`config.mk`:
```
export PLATFORM = ihp-sg13g2
export DESIGN_NAME = reg_context_engine
export DESIGN_NICKNAME = d
export VERILOG_FILES = /design/src/rtl/reg_context_engine.sv
export SDC_FILE = /design/constraint.sdc
export NUM_CORES = 1
export LEC_CHECK = 0
export ABC_AREA = 1
export BUFFER_PORTS_ARGS = -buffer_cell sg13g2_buf_1
export CAP_MARGIN = 0
export CORE_ASPECT_RATIO = 2
export CORE_MARGIN = 20
export CORE_UTILIZATION = 44
export CTS_BUF_LIST = sg13g2_buf_2 sg13g2_buf_4 sg13g2_buf_8
export CTS_CLUSTER_SIZE = 6
export DETAILED_ROUTE_END_ITERATION = 8
export PLACE_DENSITY = 0.86
export RECOVER_POWER = 50
export SLEW_MARGIN = 0
export SYNTH_ARGS = -nofsm -noshare
export SYNTH_HDL_FRONTEND = slang
export SYNTH_SLANG_ARGS = --single-unit
```
`constraint.sdc`:
```
create_clock -name CLK -period 1.7 [get_ports CLK]
set_input_delay 0.34 -clock CLK [delete_from_list [all_inputs] [get_ports CLK]]
set_output_delay 0.34 -clock CLK [all_outputs]
set_load 0.02 [all_outputs]
```
`src/rtl/reg_context_engine.sv`:
```
// reg_context_engine
// Register-file context save/restore master. On a save request it walks the
// register read port over every register and streams each value to memory;
// on a restore request it reads each word back from memory and writes it into
// the register file. busy stalls the core for the whole operation, and done
// pulses for one cycle at the end.
module reg_context_engine #(
  parameter int NUM_REGS   = 8,
  parameter int REG_WIDTH  = 16,
  parameter int ADDR_WIDTH = 16,
  parameter int SKIP_R0    = 0
) (
  input  logic                        CLK,
  input  logic                        RST,
  input  logic                        start_save,
  input  logic                        start_restore,
  input  logic [ADDR_WIDTH-1:0]       base_addr,
  output logic                        busy,
  output logic                        done,
  output logic [$clog2(NUM_REGS)-1:0] rf_rs,
  input  logic [REG_WIDTH-1:0]        rf_rs_val,
  output logic [$clog2(NUM_REGS)-1:0] rf_rd,
  output logic [REG_WIDTH-1:0]        rf_reg_in,
  output logic                        rf_write_en,
  output logic                        mem_req,
  output logic                        mem_we,
  output logic [ADDR_WIDTH-1:0]       mem_addr,
  output logic [REG_WIDTH-1:0]        mem_wdata,
  input  logic                        mem_ack,
  input  logic [REG_WIDTH-1:0]        mem_rdata
);

  localparam int IDX_W = $clog2(NUM_REGS);
  localparam logic [IDX_W-1:0] IDX_LAST  = IDX_W'(NUM_REGS - 1);
  // With SKIP_R0 the hard-wired zero register is never touched.
  localparam logic [IDX_W-1:0] IDX_FIRST = (SKIP_R0 != 0) ? IDX_W'(1) : '0;

  typedef enum logic [2:0] {
    IDLE   = 3'd0,
    SAVE   = 3'd1,
    RD_REQ = 3'd2,
    RD_WR  = 3'd3,
    DONE   = 3'd4
  } state_t;

  state_t                  state_q, state_d;
  logic [IDX_W-1:0]        idx_q, idx_d;
  logic [ADDR_WIDTH-1:0]   base_q, base_d;
  logic [REG_WIDTH-1:0]    rdata_q, rdata_d;
  logic [ADDR_WIDTH-1:0]   walk_addr;

  // Memory address of the current register; wraps modulo 2^ADDR_WIDTH.
  assign walk_addr = base_q + ADDR_WIDTH'(idx_q);

  // Control state: FSM state and walk index, cleared by reset.
  always_ff @(posedge CLK) begin
    if (RST) begin
      state_q <= IDLE;
      idx_q   <= '0;
    end else begin
      state_q <= state_d;
      idx_q   <= idx_d;
    end
  end

  // Datapath holding registers; only observed through state-gated outputs.
  always_ff @(posedge CLK) begin
    base_q  <= base_d;
    rdata_q <= rdata_d;
  end

  // Next-state logic: accept requests in IDLE, advance the walk on each ack.
  always_comb begin
    state_d = state_q;
    idx_d   = idx_q;
    base_d  = base_q;
    rdata_d = rdata_q;
    unique case (state_q)
      IDLE: begin
        // Save has priority; a simultaneous restore request is dropped.
        if (start_save) begin
          state_d = SAVE;
          base_d  = base_addr;
          idx_d   = IDX_FIRST;
        end else if (start_restore) begin
          state_d = RD_REQ;
          base_d  = base_addr;
          idx_d   = IDX_FIRST;
        end
      end
      SAVE: begin
        if (mem_ack) begin
          if (idx_q == IDX_LAST) state_d = DONE;
          else                   idx_d   = idx_q + IDX_W'(1);
        end
      end
      RD_REQ: begin
        if (mem_ack) begin
          rdata_d = mem_rdata;
          state_d = RD_WR;
        end
      end
      RD_WR: begin
        if (idx_q == IDX_LAST) begin
          state_d = DONE;
        end else begin
          idx_d   = idx_q + IDX_W'(1);
          state_d = RD_REQ;
        end
      end
      DONE:    state_d = IDLE;
      default: state_d = IDLE;
    endcase
  end

  // Output decode: every port is idle-zero outside the state that uses it.
  always_comb begin
    busy        = 1'b0;
    done        = 1'b0;
    rf_rs       = '0;
    rf_rd       = '0;
    rf_reg_in   = '0;
    rf_write_en = 1'b0;
    mem_req     = 1'b0;
    mem_we      = 1'b0;
    mem_addr    = '0;
    mem_wdata   = '0;
    unique case (state_q)
      IDLE: ;
      SAVE: begin
        busy      = 1'b1;
        mem_req   = 1'b1;
        mem_we    = 1'b1;
        rf_rs     = idx_q;
        mem_addr  = walk_addr;
        mem_wdata = rf_rs_val;
      end
      RD_REQ: begin
        busy     = 1'b1;
        mem_req  = 1'b1;
        mem_addr = walk_addr;
      end
      RD_WR: begin
        busy        = 1'b1;
        rf_write_en = 1'b1;
        rf_rd       = idx_q;
        rf_reg_in   = rdata_q;
      end
      DONE: begin
        busy = 1'b1;
        done = 1'b1;
      end
      default: ;
    endcase
  end

endmodule

```
==> impl_metrics.ini, run 1 <==
[cts]
cts-root-buf = buf_4
cts_tree = done
numCtsBuffers = 9
clk_latency_ns = 0.22
cts_sinks = 38
clkSlewWorstSetupHoldPaths_ns = 0.04
hold_buffers = 0
htreeDepth = 3
cts_buffer_depth = 2

[power_and_ir_drop]
cellLeakagePower_nw = 212
total_power_mw = 4.15
p_per_area_nw_per_um2 = 772
peakVddDrop_mv = 13.0

[logic_synthesis]
syn_inst = 240
synth_seq_cells = 38
syn_area_per_cell_um2 = 15.8
ys_types = 25
yosys_warnings = 1
syn_area_um2 = 3800
seq_area_frac_synth = 0.490

[global_routing]
grt_util_metal4 = 0.00247
grtUsagemetal3 = 0.0851
grt_pass1_vias = 2068
grt.metal2_usage = 0.230
grt_busiest_layer = Metal2
grt_pass1_wl_um = 14000
grt-ovfl-total = 0
grt_max_degree = 9
track_usage = 0.0745
antenna_found_initial = 0

[hold_path]
hp-start = base_addr[11]
min_to = base_q[11]
hold_path.class = input pin to flip-flop
hold_depth = 3

[floorplan]
rows = 34
die_h_um = 171
ios = 112
start_util = 0.452
dieArea_um2 = 18100
taps = 0
die_w_um = 106
fp.coreArea_um2 = 8390

[timing]
tightest_slew_ns = 0.326
hold_viol_final = 0
grt_setup_unrepaired = true
setup_ws_ns = -0.312
finalMaxSlewViolations = 0
fmax_mhz = 497
skew_ns = 0.00636
fin_crit_sh = 1.18
drv_fanout = 0
finalSetupViolations = 7
period_minus_slack_ns = 2.01
relSlewSlack = 0.870

[routing]
drt_iter0_drc = 139
wl_per_cell_um = 22.3
vias_per_cell = 4.92
drt_pass1_iterations = 4
drc = 0
via_count = 2157
routed-wl-metal3_um = 3220
wl_um = 9760
metal2Wirelength_um = 6110
postRouteAntennaNets = 0
metal4WireLength_um = 422

[final_layout]
synthToLayoutAreaGrowth_pct = 41.7
n_fill_cell = 462
layout-drive-gt1-share = 0.119
mostFrequentLayoutCells = 133 x buf_1, 38 x tiehi, 36 x dfrbpq_1
seqCellArea_um2 = 1870
final_cells = 438
final_nets = 486
final_common_cell = buf_1
num_antenna_cells = 0
multi_input_comb_area_um2 = 1750

[outcome]
violations = setup timing
status = finished, violations left

[placed_design]
place_hpwl_um = 8290
gp_congestion = 0.563
port_buffers = 111
dp.cells = 411

[setup_path]
crit_buf_inv = 1
cp_top_family = simple AND/OR/NAND/NOR gates
crit_path_cell_trace = nand2_2 -> o21ai_1 -> nand2_2 -> nand2_2 -> nand4_1 -> nor3_2 -> nand4_1 -> nor3_2 -> nand3_1 -> nand2b_2 -> nor2b_2 -> buf_2
regToRegSetupSlack_ns = 0.32
crit_slowest_cell = dfrbpq_1
reg2reg_to = base_q[10]
max_stage_delay_ns = 0.19
cp_data_arrival_time_ns = 1.67
crit_type = flip-flop to primary output
worstPathMaxFanout = 4
r2r-start = state_q[1]
cpMostUsedCell = nand2_2
cp-end-kind = primary output
required_ns = 1.36
worst-r2r-cell-count = 5
startpoint_type = flip-flop

[flow_run]
cap_violations = 0
## layout make-up
cell class	instances	area share
tie	38	0.0513
clock inverter	2	0.00202
inverter	28	0.0300
sequential	38	0.347
timing repair buffer	151	0.212
clock buffer	14	0.0327
multi-input combinational	167	0.325
## worst min-delay path, stage by stage
cell and delay [ns]:
buf_1 0.05, nand2_1 0.04, o21ai_1 0.04
## repair_timing
item                                    4_1_cts  5_1_grt
gates cloned                                  0        0
setup buffers                                 4       10
endpoints found under the setup margin       14       44
pin swaps                                     4        4
gates resized for setup                      14       19
## per-stage QoR
| step | TNS, ns | util | setup WS [ns] | area, um2 | hold slack (ns) |
|---|---|---|---|---|---|
| finish | -1.64 | 0.641 | -0.312 | 5380 | 0.281 |
| global route | -3.87 | 0.641 | -0.516 | 5380 | 0.274 |
| CTS | -1.53 | 0.630 | -0.295 | 5290 | 0.274 |
| detailed placement | -0.144 | 0.601 | -0.0818 | 5050 | 0.309 |
| global placement | -0.0224 | 0.601 | -0.0224 | 5050 | 0.306 |
| floorplan | -0.0485 | - | -0.0485 | 4070 | 0.292 |
## synthesized netlist by cell type
| cell | count | share of area |
|---|---|---|
| mux2_1 | 28 | 0.13 |
| a21oi_1 | 4 | 0.0096 |
| a221oi_1 | 1 | 0.0038 |
| inv_1 | 28 | 0.040 |
| nand2_1 | 19 | 0.036 |
| o21ai_1 | 10 | 0.024 |
| xor2_1 | 1 | 0.0038 |
| nand3_1 | 1 | 0.0024 |
| nand2_2 | 3 | 0.0086 |
| nor2b_2 | 1 | 0.0033 |
| nor2b_1 | 34 | 0.081 |
| dfrbpq_1 | 38 | 0.49 |
| nand2b_1 | 1 | 0.0024 |
| nand4_1 | 3 | 0.0086 |
| buf_1 | 6 | 0.011 |
| nor2_2 | 1 | 0.0029 |
| and2_1 | 2 | 0.0048 |
| tiehi | 1 | 0.0019 |
| nor2_1 | 34 | 0.065 |
| nand2b_2 | 1 | 0.0038 |
| a22oi_1 | 2 | 0.0057 |
| and3_1 | 1 | 0.0033 |
| nor3_1 | 17 | 0.041 |
| nor3_2 | 2 | 0.0086 |
| or3_1 | 1 | 0.0033 |
## state kept, by name (all words and copies together) (netlist names)
name	count
base_q	16
idx_q	3
rdata_q	16
state_q	3
## routing by layer
metal | vias to the layer above | share of wire
Metal1 | 1158 | -
Metal2 | 928 | 0.63
Metal3 | 69 | 0.33
Metal4 | 2 | 0.043
Metal5 | - | 0.00072
## cells by family (layout without fill, tap and decap cells)
group                     after synthesis  in the layout  share of synthesized area
AOI/OAI and AO/OA                      17             17                     0.0430
other                                   1             38                    0.00191
DFF                                    38             38                      0.490
and+or+nand+nor                       121            121                      0.275
muxes                                  28             28                      0.134
xor gates and xnor gates                1              1                    0.00382
buffers and inverters                  34            195                     0.0516
## power breakdown
part | total, mW | switching (mW) | internal [mW]
logic | 1.73 | 0.939 | 0.792
registers | 1.96 | 0.173 | 1.79
clock network | 0.464 | 0.211 | 0.253
total | 4.15 | 1.32 | 2.83
## worst max-delay path by stage
stage / from / endpoint / slack [ns] / cells after the start
6_report: base_q[0] / mem_addr[15] / -0.31 / 12
5_1_grt: base_q[0] / mem_addr[15] / -0.52 / 12
4_1_cts: base_q[0] / mem_addr[15] / -0.30 / 12
3_5_place_dp: base_q[0] / mem_addr[15] / -0.08 / 12
3_3_place_gp: base_q[0] / mem_addr[15] / -0.02 / 12
2_1_floorplan: base_q[0] / mem_addr[15] / -0.05 / 11
(Power assumes the default switching activity.)
==> inputs of run 2 (changes only) <==
--- a/config.mk
+++ b/config.mk
@@ -8,9 +8,11 @@
 export ABC_AREA = 1
 export BUFFER_PORTS_ARGS = -buffer_cell sg13g2_buf_1
 export CAP_MARGIN = 0
+export CELL_PAD_IN_SITES_DETAIL_PLACEMENT = 1
+export CELL_PAD_IN_SITES_GLOBAL_PLACEMENT = 1
 export CORE_ASPECT_RATIO = 2
 export CORE_MARGIN = 20
-export CORE_UTILIZATION = 44
+export CORE_UTILIZATION = 33
 export CTS_BUF_LIST = sg13g2_buf_2 sg13g2_buf_4 sg13g2_buf_8
 export CTS_CLUSTER_SIZE = 6
 export DETAILED_ROUTE_END_ITERATION = 8
==> impl_metrics.ini, run 2 (same netlist as run 1, synthesis figures left out) <==
[outcome]
status = finished, violations left
violations = setup timing

[setup_path]
required_ns = 1.36
cp_top_family = simple AND/OR/NAND/NOR gates
max_stage_delay_ns = 0.19
cpMostUsedCell = nand2_2
crit_path_cell_trace = nand2_2 -> o21ai_1 -> nand2_2 -> nand2_2 -> nand4_1 -> nor3_2 -> nand4_1 -> buf_2 -> nor3_2 -> nand3_1 -> nand2b_2 -> nor2b_2 -> buf_8
worstPathMaxFanout = 4
crit_start = base_q[0]
cp_data_arrival_time_ns = 1.76
crit_type = flip-flop to primary output
cp-end-kind = primary output
startpoint_type = flip-flop
r2r-start = state_q[1]
crit_buf_inv = 2
crit_slowest_cell = dfrbpq_2

[final_layout]
final_common_cell = buf_1
layout-drive-gt1-share = 0.120
synthToLayoutAreaGrowth_pct = 43.8
num_antenna_cells = 0
mostFrequentLayoutCells = 129 x buf_1, 38 x tiehi, 34 x nor2b_1, 34 x dfrbpq_1, 30 x nor2_1
final_nets = 482
seqCellArea_um2 = 1870
top_regs = base_q x16, rdata_q x16
multi_input_comb_area_um2 = 1760
final_cell_area_um2 = 5460
n_fill_cell = 848

[global_routing]
antenna_found_initial = 0
grt_pass1_vias = 2117
grt_pass1_wl_um = 15800
grt_max_degree = 9
track_usage = 0.0676
grt-ovfl-total = 0

[timing]
relSlewSlack = 0.866
period_minus_slack_ns = 2.10
worst_hold_slack_ns = 0.313
grt_setup_unrepaired = true
drv_fanout = 0
finalMaxSlewViolations = 0
hold_viol_final = 0
fmax_mhz = 477
fin_crit_sh = 1.23
setup_ws_ns = -0.396
skew_ns = 0.00247
tightest_slew_ns = 0.336
finalSetupViolations = 8

[floorplan]
dieArea_um2 = 22200
die_w_um = 116
fp.coreArea_um2 = 11100
taps = 0
die_h_um = 192
rows = 39
ios = 112
start_util = 0.342

[routing]
drt_pass1_iterations = 4
wl_um = 10600
routed-wl-metal3_um = 3230
metal4WireLength_um = 88
via_count = 2070
metal2Wirelength_um = 7310
drt_iter0_drc = 79
postRouteAntennaNets = 0
wl_per_cell_um = 24.5
vias_per_cell = 4.77
drc = 0

[power_and_ir_drop]
peakVddDrop_mv = 4.93
cellLeakagePower_nw = 330
p_per_area_nw_per_um2 = 810

[flow_run]
cap_violations = 0

[hold_path]
hp-start = rdata_q[5]
hold_path.class = flip-flop to flip-flop

[cts]
clkSlewWorstSetupHoldPaths_ns = 0.03
cts_tree = done
clk_latency_ns = 0.17
cts_buffer_depth = 2
cts_sinks = 38
cts-root-buf = buf_8
numCtsBuffers = 9
hold_buffers = 0
htreeDepth = 3

[placed_design]
place_area_um2 = 5050
port_buffers = 111
place_hpwl_um = 9230
gp_congestion = 0.525
## run 2: metal layers
| metal | GRT usage | up-vias | part of all wire |
|---|---|---|---|
| Metal3 | 0.0730 | 18 | 0.30 |
| Metal5 | 0 | - | 0 |
| Metal2 | 0.219 | 891 | 0.69 |
| Metal4 | 0 | 0 | 0.0083 |
| Metal1 | - | 1161 | - |
## run 2: cell type report
cell class              instances  area share
flip-flops and latches         38       0.342
multi-input cells             167       0.323
repair buffers                147       0.207
tie cells                      38      0.0505
clock buffers                  14      0.0472
inverters                      28      0.0282
clock inverters                 2     0.00199
## run 2: power breakdown
| group | internal [mW] | switching (mW) |
|---|---|---|
| Sequential | 1.79 | 0.167 |
| Combinational | 0.806 | 0.949 |
| Clock | 0.448 | 0.257 |
| Total | 3.05 | 1.37 |
## run 2: timing repair
item / in CTS / in global routing
cloned: 0 / 0
resized for setup: 10 / 18
pin swaps: 3 / 3
setup buffers: 3 / 5
setup endpoints to repair: 8 / 19
## run 2: worst paths after layout
kind / depth (start not counted) / slack, ns / to
min: 1 / 0.31 / rdata_q[5]
max reg2reg: 5 / 0.37 / base_q[8]
max: 13 / -0.40 / mem_addr[15]
min reg2reg: 1 / 0.31 / rdata_q[5]
## run 2: worst reg2reg max path, delay by kind of cell, from the launching register on
kind / cells / stage delay (ns)
simple gates: 2 / 0.51
buf+inv: 2 / 0.32
mux: 1 / 0.18
flops: 1 / 0.21
## run 2: stage by stage
stage,std cells,power [mW],util,worst slack (ns),setup TNS [ns]
2_1_floorplan,277,3.07,-,-0.0485,-0.0485
3_3_place_gp,411,3.58,0.454,-0.0990,-0.229
3_5_place_dp,411,3.64,0.454,-0.207,-0.645
4_1_cts,430,4.41,0.483,-0.345,-1.70
5_1_grt,434,4.70,0.491,-0.563,-3.77
6_report,434,4.42,0.491,-0.396,-2.11
==> inputs of run 3 (changes only) <==
--- a/config.mk
+++ b/config.mk
@@ -11,7 +11,6 @@
 export CELL_PAD_IN_SITES_DETAIL_PLACEMENT = 1
 export CELL_PAD_IN_SITES_GLOBAL_PLACEMENT = 1
 export CORE_ASPECT_RATIO = 2
-export CORE_MARGIN = 20
 export CORE_UTILIZATION = 33
 export CTS_BUF_LIST = sg13g2_buf_2 sg13g2_buf_4 sg13g2_buf_8
 export CTS_CLUSTER_SIZE = 6
==> impl_metrics.ini, run 3 (same netlist as run 1, synthesis figures left out) <==
[placed_design]
place_area_um2 = 5070
port_buffers = 111
dp.cells = 414
place_hpwl_um = 8770
gp_congestion = 0.501
place_ws_ns = -0.182

[timing]
drv_fanout = 0
tightest_slew_ns = 0.236
setup_ws_ns = -0.373
fmax_mhz = 482
finalSetupViolations = 9
fin_tns_setup_ns = -2.52
relSlewSlack = 0.906
worst_hold_slack_ns = 0.315
skew_ns = 0.00298
grt_setup_unrepaired = true
hold_viol_final = 0
finalMaxSlewViolations = 0
fin_crit_sh = 1.22
period_minus_slack_ns = 2.07

[power_and_ir_drop]
total_power_mw = 4.47
p_per_area_nw_per_um2 = 800
peakVddDrop_mv = 5.04
cellLeakagePower_nw = 320

[setup_path]
worst-r2r-cell-count = 7
required_ns = 1.36
crit_start = idx_q[1]
crit_cells = 14
crit_slowest_cell = dfrbpq_2
crit_buf_inv = 3
crit_path_end = mem_addr[15]
reg2reg_to = base_q[12]
worstPathMaxFanout = 4
crit_path_cell_trace = nor2_2 -> o21ai_1 -> buf_1 -> nand2_2 -> nand2_2 -> nand4_1 -> nor3_2 -> nand4_1 -> buf_2 -> nor3_2 -> nand3_1 -> nand2b_2 -> nor2b_2 -> buf_8
crit_type = flip-flop to primary output
regToRegSetupSlack_ns = 0.42
cp-end-kind = primary output
max_stage_delay_ns = 0.20
cp_top_family = simple AND/OR/NAND/NOR gates
startpoint_type = flip-flop
cp_data_arrival_time_ns = 1.73
r2r-start = state_q[1]

[cts]
cts_tree = done
clkSlewWorstSetupHoldPaths_ns = 0.03
cts_sinks = 38
clk_latency_ns = 0.17
cts_buffer_depth = 2
numCtsBuffers = 9
hold_buffers = 0
cts-root-buf = buf_8
htreeDepth = 3

[final_layout]
final_common_cell = buf_1
synthToLayoutAreaGrowth_pct = 47.3
final_util = 0.503
final_cell_area_um2 = 5590
layout-drive-gt1-share = 0.133
n_fill_cell = 849
num_antenna_cells = 0
final_nets = 500
final_cells = 451
mostFrequentLayoutCells = 142 x buf_1, 38 x tiehi, 35 x dfrbpq_1
top_regs = base_q x16, rdata_q x16

[routing]
via_count = 2119
wl_um = 10700
wl_per_cell_um = 23.8
vias_per_cell = 4.70
metal4WireLength_um = 122
drt_pass1_iterations = 4
metal2Wirelength_um = 7260
postRouteAntennaNets = 0
drc = 0
routed-wl-metal3_um = 3340
drt_iter0_drc = 94

[hold_path]
hold_path.class = flip-flop to flip-flop
hp-start = rdata_q[9]

[floorplan]
die_w_um = 111
taps = 0
ios = 112
dieArea_um2 = 20700
start_util = 0.342
fp.coreArea_um2 = 11100
die_h_um = 187
rows = 39

[global_routing]
grt_pass1_wl_um = 16000
track_usage = 0.0732
antenna_found_initial = 0
grt_pass1_vias = 2275
grt-ovfl-total = 0
grt_max_degree = 9

[outcome]
status = finished, violations left
violations = setup timing

[flow_run]
cap_violations = 0
-- run 3: cell types whose count changed in the layout (fill, tap and decap cells not counted) --
cell	previous run	this run
buf_1	129	142
inv_1	29	26
nand2_2	4	3
nor3_1	15	14
nand2_1	18	19
buf_2	21	26
nor3_2	4	5
inv_2	1	4
buf_8	11	10
nor2_2	5	7
dfrbpq_1	34	35
dfrbpq_2	4	3
nor2_1	30	28
-- run 3: timing repair --
action,in CTS,in global routing
resized for setup,19,20
setup buffers,26,6
setup endpoints to repair,13,34
pin swaps,4,4
-- run 3: worst min-delay path by stage --
stage | endpoint | depth (start not counted)
detailed placement | rdata_q[3] | 1
finish | rdata_q[9] | 1
CTS | base_q[6] | 3
global route | rdata_q[9] | 1
global placement | rdata_q[9] | 1
floorplan | idx_q[0] | 2
-- run 3: routing by layer --
layer / vias to the layer above / GRT usage / part of all wire
Metal3: 18 / 0.0819 / 0.31
Metal2: 910 / 0.231 / 0.68
Metal1: 1191 / - / -
Metal5: - / 0 / 0
Metal4: 0 / 0.00118 / 0.011
-- run 3: layout make-up --
cell class                      instances  area (um2)  share of cell area
Tie cell                               38         276              0.0493
Sequential cell                        38        1870               0.334
Multi-Input combinational cell        167        1770               0.317
Inverter                               28         160              0.0286
Timing Repair Buffer                  165        1250               0.224
Clock buffer                           13         249              0.0445
Clock inverter                          2        10.9             0.00195
-- run 3: where the power goes --
| group | total (mW) | internal [mW] | switching, mW |
|---|---|---|---|
| Combinational | 1.81 | 0.830 | 0.984 |
| Clock | 0.691 | 0.437 | 0.255 |
| Sequential | 1.97 | 1.79 | 0.173 |
-- run 3: worst reg2reg max path, stage delays in order (launching register included) --
cell	delay, ns
dfrbpq_1	0.21
nor3_1	0.23
inv_1	0.09
nor2_1	0.11
buf_1	0.23
buf_1	0.16
nand2_1	0.06
o21ai_1	0.05
